===== config.mk =====
export PLATFORM = asap7
export DESIGN_NAME = pc_unit
export DESIGN_NICKNAME = d
export VERILOG_FILES = /design/src/rtl/pc_unit.sv
export SDC_FILE = /design/constraint.sdc
export NUM_CORES = 1
export LEC_CHECK = 0
export ABC_AREA = 1
export BUFFER_PORTS_ARGS = -buffer_cell BUFx2_ASAP7_75t_R
export CORE_ASPECT_RATIO = 1.5
export CORE_MARGIN = 1
export CORE_UTILIZATION = 55
export CORNER = BC
export DETAILED_ROUTE_END_ITERATION = 7
export GPL_TIMING_DRIVEN = 0
export PLACE_DENSITY = 0.8
export SETUP_SLACK_MARGIN = 50.0
export SLEW_MARGIN = 15
export SYNTH_ARGS = -nofsm -noshare
export SYNTH_HDL_FRONTEND = slang
export SYNTH_SLANG_ARGS = --single-unit

===== constraint.sdc =====
# times in ps, capacitances in fF
create_clock -name clk_i -period 376 [get_ports clk_i]
set_clock_uncertainty 15 [all_clocks]
set_input_delay 18.8 -clock clk_i [delete_from_list [all_inputs] [get_ports clk_i]]
set_output_delay 18.8 -clock clk_i [all_outputs]
set_load 5 [all_outputs]

===== src/rtl/pc_unit.sv =====
// pc_unit: IF-stage program counter with held-redirect buffer, trap/return
// redirection with EPC/cause capture, misaligned-target detection and fetch counter.
module pc_unit #(
  parameter int unsigned     XLEN      = 32,
  parameter logic [XLEN-1:0] RESET_VEC = XLEN'(32'h0000_0000),
  parameter logic [XLEN-1:0] TRAP_VEC  = XLEN'(32'h0000_0080),
  parameter int unsigned     STEP      = 4,
  parameter int unsigned     CNT_W     = 16
) (
  input  logic             clk_i,
  input  logic             rst_i,
  input  logic             start_i,
  input  logic             stall_i,
  input  logic             branch_i,
  input  logic [XLEN-1:0]  branch_tgt_i,
  input  logic             trap_i,
  input  logic [3:0]       trap_cause_i,
  input  logic             mret_i,
  output logic [XLEN-1:0]  pc_o,
  output logic             valid_o,
  output logic             trap_o,
  output logic [XLEN-1:0]  epc_o,
  output logic [3:0]       cause_o,
  output logic [XLEN-1:0]  badaddr_o,
  output logic [CNT_W-1:0] fetch_cnt_o
);

  localparam logic [0:0]      ST_IDLE        = 1'b0;
  localparam logic [0:0]      ST_RUN         = 1'b1;
  localparam logic [XLEN-1:0] STEP_V         = XLEN'(STEP);
  // STEP is a power of two, so STEP-1 masks exactly the offset bits; zero when STEP = 1.
  localparam logic [XLEN-1:0] ALIGN_MASK     = XLEN'(STEP - 1);
  localparam logic [3:0]      CAUSE_MISALIGN = 4'hA;

  logic [0:0]       state_r,    state_s;
  logic [XLEN-1:0]  pc_r,       pc_s;
  logic             valid_r,    valid_s;
  logic             trap_r,     trap_s;
  logic [XLEN-1:0]  epc_r,      epc_s;
  logic [3:0]       cause_r,    cause_s;
  logic [XLEN-1:0]  badaddr_r,  badaddr_s;
  logic [CNT_W-1:0] cnt_r,      cnt_s;
  logic             pend_v_r,   pend_v_s;
  logic [XLEN-1:0]  pend_tgt_r, pend_tgt_s;
  logic             misalign_s;
  logic             adv_s;

  // Next-state selection: IDLE/RUN control and the RUN redirect priority chain.
  always_comb begin
    state_s    = state_r;
    pc_s       = pc_r;
    valid_s    = 1'b0;
    trap_s     = 1'b0;
    epc_s      = epc_r;
    cause_s    = cause_r;
    badaddr_s  = badaddr_r;
    pend_v_s   = pend_v_r;
    pend_tgt_s = pend_tgt_r;
    adv_s      = 1'b0;
    misalign_s = branch_i && ((branch_tgt_i & ALIGN_MASK) != {XLEN{1'b0}});

    case (state_r)
      ST_IDLE: begin
        pc_s     = RESET_VEC;
        pend_v_s = 1'b0;
        if (start_i) begin
          state_s = ST_RUN;
        end else begin
          state_s = ST_IDLE;
        end
      end
      ST_RUN: begin
        if (!start_i) begin
          state_s  = ST_IDLE;
          pc_s     = RESET_VEC;
          pend_v_s = 1'b0;
        end else begin
          valid_s = !stall_i;
          if (trap_i || misalign_s) begin
            pc_s      = TRAP_VEC;
            epc_s     = pc_r;
            trap_s    = 1'b1;
            pend_v_s  = 1'b0;
            adv_s     = 1'b1;
            cause_s   = trap_i ? trap_cause_i : CAUSE_MISALIGN;
            badaddr_s = trap_i ? {XLEN{1'b0}} : branch_tgt_i;
          end else if (mret_i) begin
            pc_s     = epc_r;
            pend_v_s = 1'b0;
            adv_s    = 1'b1;
          end else if (branch_i && !stall_i) begin
            // A fresh branch at stall release supersedes any held redirect.
            pc_s     = branch_tgt_i;
            pend_v_s = 1'b0;
            adv_s    = 1'b1;
          end else if (branch_i) begin
            pend_tgt_s = branch_tgt_i;
            pend_v_s   = 1'b1;
          end else if (stall_i) begin
            pc_s = pc_r;
          end else if (pend_v_r) begin
            pc_s     = pend_tgt_r;
            pend_v_s = 1'b0;
            adv_s    = 1'b1;
          end else begin
            pc_s  = pc_r + STEP_V;
            adv_s = 1'b1;
          end
        end
      end
      default: begin
        state_s  = ST_IDLE;
        pc_s     = RESET_VEC;
        pend_v_s = 1'b0;
      end
    endcase

    if (adv_s) begin
      cnt_s = cnt_r + CNT_W'(1);
    end else begin
      cnt_s = cnt_r;
    end
  end

  // State and output registers with synchronous reset.
  always_ff @(posedge clk_i) begin
    if (rst_i) begin
      state_r    <= ST_IDLE;
      pc_r       <= RESET_VEC;
      valid_r    <= 1'b0;
      trap_r     <= 1'b0;
      epc_r      <= {XLEN{1'b0}};
      cause_r    <= 4'h0;
      badaddr_r  <= {XLEN{1'b0}};
      cnt_r      <= {CNT_W{1'b0}};
      pend_v_r   <= 1'b0;
      pend_tgt_r <= {XLEN{1'b0}};
    end else begin
      state_r    <= state_s;
      pc_r       <= pc_s;
      valid_r    <= valid_s;
      trap_r     <= trap_s;
      epc_r      <= epc_s;
      cause_r    <= cause_s;
      badaddr_r  <= badaddr_s;
      cnt_r      <= cnt_s;
      pend_v_r   <= pend_v_s;
      pend_tgt_r <= pend_tgt_s;
    end
  end

  assign pc_o        = pc_r;
  assign valid_o     = valid_r;
  assign trap_o      = trap_r;
  assign epc_o       = epc_r;
  assign cause_o     = cause_r;
  assign badaddr_o   = badaddr_r;
  assign fetch_cnt_o = cnt_r;

endmodule


# [Yosys cells after proc, flatten, opt, wreduce, memory -nomap -nowiden]
# Index checks and enable logic that the tools add are counted.
[totals] register_bits=152 mem_bits_ro=0 out_inout_bits=118 ramBits=0 memories=0 wordCells=55 latch_bits=0 input_bits=43
[op_classes] add_sub_neg=2 reduce_logical=9 n_mux=26 multipliers=0 n_bitwise=5 shifts=0 n_eq_ne=3 div=0 n_lt_le_gt_ge=0
[ops] operator="$mux W32" n=8
[ops] operator="$pmux W32 S2" n=1
[ops] operator="$add A32 B3 Y32 const B" n=1
[ops] operator="$reduce_bool A32 Y1" n=1
[ops] operator="$add A16 B1 Y16 const B" n=1
[ops] operator="$mux W1" n=15
[ops] operator="$ne A6 B4 Y1 const B" n=2
[ops] operator="$ne A7 B5 Y1 const B" n=1
[ops] operator="$reduce_and A6 Y1" n=1
[ops] operator="$not A1 Y1" n=5
[ops] operator="$mux W4" n=1
[ops] operator="$reduce_and A3 Y1" n=1
[ops] operator="$reduce_or A3 Y1" n=1
[ops] operator="$logic_and A1 B1 Y1" n=2
[ops] operator="$pmux W1 S2" n=1
[ops] operator="$reduce_and A2 Y1" n=1
[ops] operator="$logic_not A1 Y1" n=1
[ops] operator="$logic_or A1 B1 Y1" n=1

# [Logic depth before layout (Yosys ltp)]
# Gate-level depths: netlist of the first run.
[depth] ltp_word=9 mapped_depth=11 depth_no_buf=10

# [Worst setup path before layout of the first run]
# OpenSTA, ideal clock, no wires.
[synth_timing] path_kind="reg2reg" from="reg pc_r[2], in the netlist pc_o[2]" to="reg pc_r[30], in the netlist pc_o[30]" slack_ps=159.8 synth_period_minus_slack_ps=216.2 path_stages_with_launch=11 required_ps=347.1 setup_time_ps=13.9 path_buffers=0 arrival_time_ps=187.4 cell_sequence="DFFHQNx1 NOR2x2 NAND2x2 NOR2x2 NAND2x1 NOR2x1 INVx1 AOI21x1 OAI21x1 NAND2x1 AOI21x1"
[synth_between] elab_chain_cells=9
[synth_rtl] item="start: declaration" line="36" text="logic [XLEN-1:0] pc_r, pc_s;"
[synth_rtl] item="start signal: assignment" line="140" text="pc_r <= pc_s;"
[synth_rtl] item="$add A32 B3 Y32" line="106" text="pc_s = pc_r + STEP_V;"
[synth_rtl] item="$mux W32" line="101" text="end else if (pend_v_r) begin"
[synth_rtl] item="$mux W32" line="99" text="end else if (stall_i) begin"
[synth_rtl] item="$mux W32" line="96" text="end else if (branch_i) begin"
[synth_rtl] item="$mux W32" line="91" text="end else if (branch_i && !stall_i) begin"
[synth_rtl] item="$mux W32" line="87" text="end else if (mret_i) begin"
[synth_rtl] item="$mux W32" line="79" text="if (trap_i || misalign_s) begin"
[synth_rtl] item="$mux W32" line="73" text="if (!start_i) begin"
[synth_rtl] item="$pmux W32 S2" line="62" text="case (state_r)"
# Every way passes these cells. The select of a mux whose other input is x is not followed.
# A chain may end at the register's enable or synchronous reset.

# [Worst setup path in the final report of the first run]
[layout_timing] from="reg state_r" to="reg badaddr_r[22], in the netlist badaddr_o[22]"
[layout_between] elab_chain_cells=1
[layout_rtl] item="start: declaration" line="35" text="logic [0:0] state_r, state_s;"
[layout_rtl] item="start signal: assignment" line="139" text="state_r <= state_s;"
[layout_rtl] item="$reduce_and A3 Y1 (no line)"
[layout_rtl] item="end signal: assignment" line="134" text="badaddr_r <= {XLEN{1'b0}};"
[layout_rtl] item="end signal: assignment" line="145" text="badaddr_r <= badaddr_s;"
[layout_rtl] item="end: declaration" line="41" text="logic [XLEN-1:0] badaddr_r, badaddr_s;"
# Every way passes these cells.

==> results of run 1 <==
## area by class of cell
type | count | area (µm²)
Sequential cell | 152 | 44.3
Tap cell | 134 | 3.91
Timing Repair Buffer | 319 | 23.3
Clock inverter | 7 | 0.554
Buffer | 63 | 5.23
Inverter | 173 | 7.65
Fill cell | 1134 | 63.4
Clock buffer | 24 | 5.45
Multi-Input combinational cell | 668 | 67.0
## placed cells by master, fill, tap and decap left out, drive strengths merged, types with 18 or more instances in the layout
master | synthesis | final
BUF | 63 | 406
INV | 173 | 180
DFFHQN | 152 | 152
NOR2 | 130 | 130
NAND2 | 111 | 111
OA21 | 107 | 107
AO21 | 83 | 83
AOI21 | 65 | 65
OAI21 | 37 | 37
AND2 | 36 | 36
AO32 | 32 | 32
OA211 | 18 | 18
## metal layers
metal  part of all wire (%)  global-route usage, %
M7                        0                      0
M5                      4.8                   4.65
M4                      8.7                   3.26
M2                       31                   26.1
M6                        0                      0
M3                       56                   33.9
## power by group
group / total [mW] / internal (mW) / leakage (nW) / switching, mW
Clock: 0.677 / 0.424 / 5.70 / 0.253
Combinational: 0.180 / 0.0804 / 72.8 / 0.0999
Sequential: 0.631 / 0.625 / 25.0 / 0.00589
## cell families (layout without fill, tap and decap cells)
kind of cell | Yosys count | after routing | synth area share [%]
and+or+nand+nor | 307 | 307 | 22.7
buffers and inverters | 236 | 586 | 10.4
xor gates and xnor gates | 10 | 10 | 1.29
DFF | 152 | 152 | 35.7
AOI/OAI and AO/OA | 351 | 351 | 30.0
## worst reg2reg max path, stage by stage (launching register included)
cell,delay (ps)
DFFHQNx1,47
NOR2x2,20
INVx1,17
NOR2x1,28
INVx1,26
BUFx3,25
BUFx2,28
AO32x1,27
BUFx2,14
## through the flow
stage               util (%)  instances  worst slack, ps  total power, mW  hold slack [ps]
finish                  71.3       1540              121             1.49             4.15
global placement        63.3       1349              139            0.797             21.9
floorplan                  -       1056              160            0.756             6.05
global route            71.3       1540              118             1.51             2.59
CTS                     71.3       1540              128             1.49             1.73
detailed placement      63.3       1349              136            0.798             21.8
## worst paths after layout
| kind | startpoint | to | cells after the start |
|---|---|---|---|
| worst min-delay path | start_i | state_r$_SDFF_PP0_ | 7 |
| worst min register to register | fetch_cnt_o[12]$_SDFFE_PP0P_ | fetch_cnt_o[12]$_SDFFE_PP0P_ | 1 |
| worst max register to register | state_r$_SDFF_PP0_ | badaddr_o[22]$_SDFFE_PP0P_ | 8 |
| worst max-delay path | state_r$_SDFF_PP0_ | badaddr_o[22]$_SDFFE_PP0P_ | 8 |
## flip-flops by register name, summed over array words and instances, names as in the netlist
register,flops
badaddr_o,32
epc_o,32
pc_o,32
pend_tgt_r,32
fetch_cnt_o,16
cause_o,4
pend_v_r,1
state_r,1
trap_o,1
valid_o,1
==> metrics.md, run 1 <==
| Metric | Value |
|---|---|
| Outcome | `finished, final reports clean` |
| Max-slew headroom | `80.0%` |
| Dominant synthesized flop cell | `DFFHQNx1` |
| Avg WL per Cell | `2.22 µm` |
| Area share of the largest cell type after synthesis | `35.7%` |
| Wire length on M3 | `1910 µm` |
| Crit. End Element | `register` |
| Slew Viols, Final | `0` |
| CTS tree | `done` |
| Ant diodes | `0` |
| WS Path Type | `reg2reg` |
| # clock sinks | `152` |
| Total grt overflow | `0` |
| Mapped cell area | `124 µm²` |
| Global-route wire length before repair | `5180 µm` |
| Worst-Skew Late Latency | `64 ps` |
| Peak VDD IR | `3690 µV` |
| Final Cycle Share | `67.9%` |
| Core Region | `221 µm²` |
| Vias in the first global route | `10,300` |
| Crit path time final | `255 ps` |
| Setup bufs post-CTS | `0` |
| Port bufs | `159` |
| Die W | `14.3 µm` |
| Syn_nets | `1,099` |
| Pwr/cell area | `9450 mW/mm²` |
| Max Freq | `3920 MHz` |
| Largest net degree at the start of global routing | `17` |
| I/O pins | `161` |
| Startpoint types | `register` |
| Yosys reg bits | `152` |
| Total negative setup slack | `0 ps` |
| M2 WL | `1050 µm` |
| Cell Rows | `67` |
| Synth area leader | `DFFHQNx1` |
| Mean post-synth cell area | `0.118 µm²` |
| Required @ worst endpoint | `416 ps` |
| CTS root buffer | `BUFx4` |
| Leak | `104 nW` |
| Slowest CP cell | `DFFHQNx1` |
| Initial Util | `56.3%` |
| Worst path buffer plus inverter count | `5` |
| Max Cap Viol | `0` |
| Final instance area | `157 µm²` |
| H-tree levels | `4` |
| Maximum clock insertion buffer count | `2` |
| Iter 0 DRT Violations | `180` |
| Worst Tran Pin Value | `63.9 ps` |
| WL M4 | `299 µm` |
| Worst-path clk slew | `12 ps` |
| Post-cts gate resize count | `0` |
| Crit path max fanout | `10` |
| RSZ-0062 raised after global routing | `false` |
| Top-count cell post-synth | `INVx1` |
| Share of layout cells above drive strength 1 | `42.7%` |
| Synth top area cells | `DFFHQNx1, OA21x2, NOR2x1, NAND2x1, AOI21x1` |
| TritonCTS Buffers | `17` |
| Post-synthesis instance total | `1,056` |
| Yosys warnings | `1` |
| DIE HEIGHT | `20.4 µm` |
| Worst-path cell chain | `NOR2x2 > INVx1 > NOR2x1 > INVx1 > BUFx3 > BUFx2 > AO32x1 > BUFx2` |
| Post-synth top cells | `INVx1, DFFHQNx1, NOR2x1` |
| Final setup violation count | `0` |
| Gr usage total | `14.1%` |
| GPL Wtd Cong | `0.579` |
| Hold Buf Count CTS | `160` |
| Die footprint | `291 µm²` |
| Residual DRC | `0` |
| Worst path max stage delay | `47 ps` |
| Worst Hold Class | `in2reg` |
| Via density | `6.99` |
| Count of different cell masters after synthesis | `30` |
| TritonRoute pass-1 iters | `4` |
| Critical path arrival | `295 ps` |
| Top delay family on crit path | `buffers and inverters` |
| DRT antenna net count | `0` |
| Cell area after placement | `140 µm²` |
| P&R area growth vs syn | `26.7%` |
| Synth async-reset ratio | `0%` |
| Via count | `10,800` |
| Final Hold Fails | `0` |
| Total Wirelength | `3420 µm` |
| Nets | `1,437` |
| Worst reg2reg setup slack | `121 ps` |
| Post-synthesis sequential area ratio | `35.7%` |
| Hpwl dp | `2450 µm` |
(Power assumes the default switching activity.)
==> run 2: changes to the inputs <==
Clock period 376 ps to 250 ps, I/O delays scaled along.
==> metrics.md, run 2 (synthesized netlist as in run 1, its figures left out) <==
| Metric | Value |
|---|---|
| Wire length on M3 | `2030 µm` |
| # placed instances | `1,349` |
| Hpwl dp | `2440 µm` |
| Residual DRC | `0` |
| Top delay family on crit path | `simple AND/OR/NAND/NOR gates` |
| Port bufs | `159` |
| Share of layout cells above drive strength 1 | `49.0%` |
| Worst path max stage delay | `45 ps` |
| Core Region | `221 µm²` |
| Crit path time final | `210 ps` |
| Hold slack | `1.32 ps` |
| WL M4 | `380 µm` |
| Power, Total | `2.34 mW` |
| Initial Util | `56.3%` |
| Worst Setup EP | `pc_o[15]$_SDFFE_PP0P_` |
| Final Hold Fails | `0` |
| Critical path arrival | `248 ps` |
| Required @ worst endpoint | `288 ps` |
| DIE HEIGHT | `20.4 µm` |
| CTS root buffer | `BUFx4` |
| Peak VDD IR | `5670 µV` |
| Worst-Skew Late Latency | `66 ps` |
| Total grt overflow | `0` |
| Pwr/cell area | `14,000 mW/mm²` |
| Slowest CP cell | `DFFHQNx1` |
| Total Wirelength | `3680 µm` |
| Reg2Reg Depth | `9` |
| Most frequent cells in the layout | `BUFx2, INVx1, DFFHQNx1` |
| Leak | `115 nW` |
| Cell Rows | `67` |
| Crit. End Element | `register` |
| Die W | `14.3 µm` |
| Hold Startpoint | `branch_tgt_i[0]` |
| Gr usage total | `15.2%` |
| H-tree levels | `4` |
| Startpoint types | `register` |
| # clock sinks | `152` |
| Max Freq | `4760 MHz` |
| Die footprint | `291 µm²` |
| CP Depth | `9` |
| P&R area growth vs syn | `34.9%` |
| TritonCTS Buffers | `17` |
| M2 WL | `1090 µm` |
| GPL Wtd Cong | `0.582` |
| Slew Viols, Final | `0` |
| Worst reg2reg setup slack | `40 ps` |
| Via density | `6.96` |
| WS Path Type | `reg2reg` |
| Iter 0 DRT Violations | `190` |
| Worst Slack Setup Final | `39.9 ps` |
| Global-route wire length before repair | `5520 µm` |
| Critical R2R Launch | `pc_o[2]$_SDFFE_PP0P_` |
| Maximum clock insertion buffer count | `2` |
| Cell area after placement | `140 µm²` |
| Utilization after layout | `75.9%` |
| Final Cycle Share | `84.0%` |
| Critical Path Start | `pc_o[2]$_SDFFE_PP0P_` |
| Final setup violation count | `0` |
| Avg WL per Cell | `2.26 µm` |
| Reg2reg end | `pc_o[15]$_SDFFE_PP0P_` |
| Worst Hold Class | `in2reg` |
| RSZ-0062 raised after global routing | `true` |
| Max-slew headroom | `80.4%` |
| Nets | `1,522` |
| I/O pins | `161` |
| CTS tree | `done` |
| Outcome | `finished, final reports clean` |
| Worst Tran Pin Value | `62.6 ps` |
| Commonest non-fill, non-tap cell in the layout | `BUFx2` |
| TritonRoute pass-1 iters | `4` |
| Crit path max fanout | `3` |
| Worst path buffer plus inverter count | `1` |
| Max Cap Viol | `0` |
| Largest net degree at the start of global routing | `17` |
| DRT antenna net count | `0` |
| Total negative setup slack | `0 ps` |
| Worst-path cell chain | `NOR2x2 > NAND2x2 > BUFx6f > NOR2x2 > NAND2x2 > XOR2x2 > OA21x2 > OAI21x1 > AOI21x1` |
| Final instance area | `168 µm²` |
| Ant diodes | `0` |
| Via count | `11,300` |
| Place WS | `19.0 ps` |
| Final Non-Filler Cells | `1,626` |
| Vias in the first global route | `10,700` |
| Worst-path clk slew | `12 ps` |
## run 2: worst min path at each step
stage,cells after the start,slack (ps),endpoint
final,6,1,badaddr_o[0]$_SDFFE_PP0P_
after global routing,6,0.5,badaddr_o[6]$_SDFFE_PP0P_
after global placement,3,15,state_r$_SDFF_PP0_
after CTS,6,0.08,badaddr_o[1]$_SDFFE_PP0P_
after detailed placement,3,16,state_r$_SDFF_PP0_
after floorplan,2,0.5,state_r$_SDFF_PP0_
## run 2: where the power goes
part / internal (mW) / total, mW / switching [mW]
combinational: 0.140 / 0.300 / 0.160
clock: 0.715 / 1.10 / 0.381
sequential: 0.940 / 0.949 / 0.00841
## run 2: final cells by class
cell class                      instances  area [µm²]
Buffer                                 63        5.85
Inverter                              173        7.79
Multi-Input combinational cell        668        68.3
Clock inverter                          5       0.394
Timing Repair Buffer                  404        30.7
Sequential cell                       152        44.5
Tap cell                              134        3.91
Clock buffer                           27        6.15
Fill cell                            1055        53.2
## run 2: per-layer routing
metal  share of wire [%]  GRT usage (%)
M7                     0              0
M6                     0              0
M3                    55           36.0
M2                    30           28.1
M4                    10           3.86
M5                   4.9           5.03
## run 2: what timing repair did
item	CTS	global route
hold endpoints to repair	110	0
gates cloned	0	2
gates resized for setup	23	30
setup buffers	33	17
pin swaps	23	31
hold buffers	193	0
endpoints found under the setup margin	121	87
## run 2: worst min-delay path, cell delays in order
cell and delay (ps):
BUFx2 10, BUFx2 12, BUFx2 14, BUFx2 15
AO32x1 16, BUFx2 13
==> run 3: changes to the inputs <==
Settings changed: CORE_UTILIZATION 55 to 52.
Clock period 250 ps to 190 ps, I/O delays scaled along.
==> metrics.md, run 3 (synthesized netlist as in run 1, its figures left out) <==
| Metric | Value |
|---|---|
| RSZ-0062 raised after global routing | `true` |
| Via count | `14,100` |
| Total grt overflow | `0` |
| TritonCTS Buffers | `17` |
| Via density | `7.66` |
| Final Non-Filler Cells | `1,845` |
| Largest net degree at the start of global routing | `17` |
| Gr usage total | `18.0%` |
| Leak | `165 nW` |
| # placed instances | `1,353` |
| Crit path max fanout | `6` |
| TritonRoute pass-1 iters | `4` |
| P&R area growth vs syn | `61.3%` |
| Slowest CP cell | `DFFHQNx1` |
| Commonest non-fill, non-tap cell in the layout | `BUFx3` |
| I/O pins | `161` |
| Max Used Layer | `M7` |
| Total negative setup slack | `-2086 ps` |
| Required @ worst endpoint | `225 ps` |
| Avg WL per Cell | `2.95 µm` |
| Hpwl dp | `2510 µm` |
| Violations in the final reports | `negative setup slack` |
| Peak VDD IR | `7870 µV` |
| Die W | `14.6 µm` |
| Pwr/cell area | `15,700 mW/mm²` |
| Worst Tran Pin Value | `60.0 ps` |
| DIE HEIGHT | `20.9 µm` |
| Startpoint types | `register` |
| Core Region | `234 µm²` |
| WL M4 | `711 µm` |
| Iter 0 DRT Violations | `325` |
| M2 WL | `1350 µm` |
| Max Cap Viol | `0` |
| Hold slack | `3.02 ps` |
| Residual DRC | `0` |
| Slew Viols, Final | `0` |
| Final Cycle Share | `119%` |
| Share of layout cells above drive strength 1 | `60.9%` |
| WS Path Type | `reg2reg` |
| Top delay family on crit path | `simple AND/OR/NAND/NOR gates` |
| Wire length on M3 | `2730 µm` |
| Initial Util | `53.0%` |
| Die footprint | `306 µm²` |
| Maximum clock insertion buffer count | `2` |
| Outcome | `finished with violations` |
| CTS root buffer | `BUFx4` |
| Cell Rows | `69` |
| Total Wirelength | `5450 µm` |
| Vias in the first global route | `12,400` |
| Crit. End Element | `register` |
| Worst reg2reg setup slack | `-36 ps` |
| Nets | `1,738` |
| Critical path arrival | `261 ps` |
| Port bufs | `159` |
| Final setup violation count | `145` |
| Worst-Skew Late Latency | `67 ps` |
| Worst Slack Setup Final | `-36.2 ps` |
| Critical path's most frequent cell | `NAND2x1` |
| Crit path time final | `226 ps` |
| Global-route wire length before repair | `6730 µm` |
| Worst-path clk slew | `14 ps` |
| Worst path buffer plus inverter count | `1` |
| Max-slew headroom | `81.2%` |
| Most frequent cells in the layout | `BUFx3, BUFx2, DFFHQNx1` |
| Final Hold Fails | `0` |
| Worst path max stage delay | `48 ps` |
| Max Freq | `4420 MHz` |
| Place WS | `-39.6 ps` |
| CTS tree | `done` |
| Worst Hold Class | `in2reg` |
| Worst-path cell chain | `NOR2x1 > NAND2x1 > NOR2x2 > NAND2x2 > INVx2 > NAND2x1 > AOI21x1 > OAI21x1 > NAND2x1 > AOI21x1` |
| H-tree levels | `4` |
| # clock sinks | `152` |
| Ant diodes | `0` |
| GPL Wtd Cong | `0.590` |
| DRT antenna net count | `0` |
[run 3: area by class of cell]
type | count | area (µm²)
buffer | 63 | 8.14
clock buffer | 30 | 5.93
clock inverter | 1 | 0.102
fill | 680 | 34.1
inverter | 173 | 9.21
multi-input combinational | 668 | 70.5
sequential | 152 | 44.6
tap | 138 | 4.02
timing repair buffer | 620 | 57.8
[run 3: worst paths after layout]
kind                            cells past startpoint                    endpoint                       start
worst min register to register                      1  pend_tgt_r[0]$_SDFFE_PP0P_  pend_tgt_r[0]$_SDFFE_PP0P_
worst max-delay path                               10       pc_o[29]$_SDFFE_PP0P_        pc_o[7]$_SDFFE_PP0P_
worst max register to register                     10       pc_o[29]$_SDFFE_PP0P_        pc_o[7]$_SDFFE_PP0P_
worst min-delay path                                6   badaddr_o[1]$_SDFFE_PP0P_             branch_tgt_i[1]
[run 3: worst reg2reg max path, stage by stage (launching register included)]
cell      delay (ps)
DFFHQNx1          48
NOR2x1            21
NAND2x1           19
NOR2x2            22
NAND2x2           24
INVx2              9
NAND2x1           11
AOI21x1           11
OAI21x1           12
NAND2x1           10
AOI21x1           10
[run 3: where the power goes]
group          switching [mW]  internal [mW]  total (mW)  leakage [nW]
Clock                   0.511          0.870        1.38          5.69
Sequential             0.0139           1.24        1.25          25.9
Combinational           0.253          0.262       0.515           133
[run 3: what timing repair did]
item | 4_1_cts | 5_1_grt
hold buffers | 197 | 0
endpoints found under the setup margin | 268 | 268
hold endpoints to repair | 109 | 0
resized for setup | 388 | 70
setup buffers | 168 | 79
cloned | 15 | 2
pin swaps | 85 | 65
[run 3: metrics by stage]
stage                     instance area [µm²]  power, mW  utilization, %
after floorplan                           128       1.51               -
after global placement                    144       1.59            61.2
after detailed placement                  144       1.59            61.2
after CTS                                 191       3.06            81.4
after global routing                      200       3.18            85.5
final                                     200       3.15            85.5
[run 3: layer usage]
metal / vias up / global-route usage, %
M7: - / 0
M6: 12 / 0
M5: 22 / 9.96
M4: 532 / 4.45
M3: 1816 / 41.3
M2: 7044 / 31.5
M1: 4701 / -
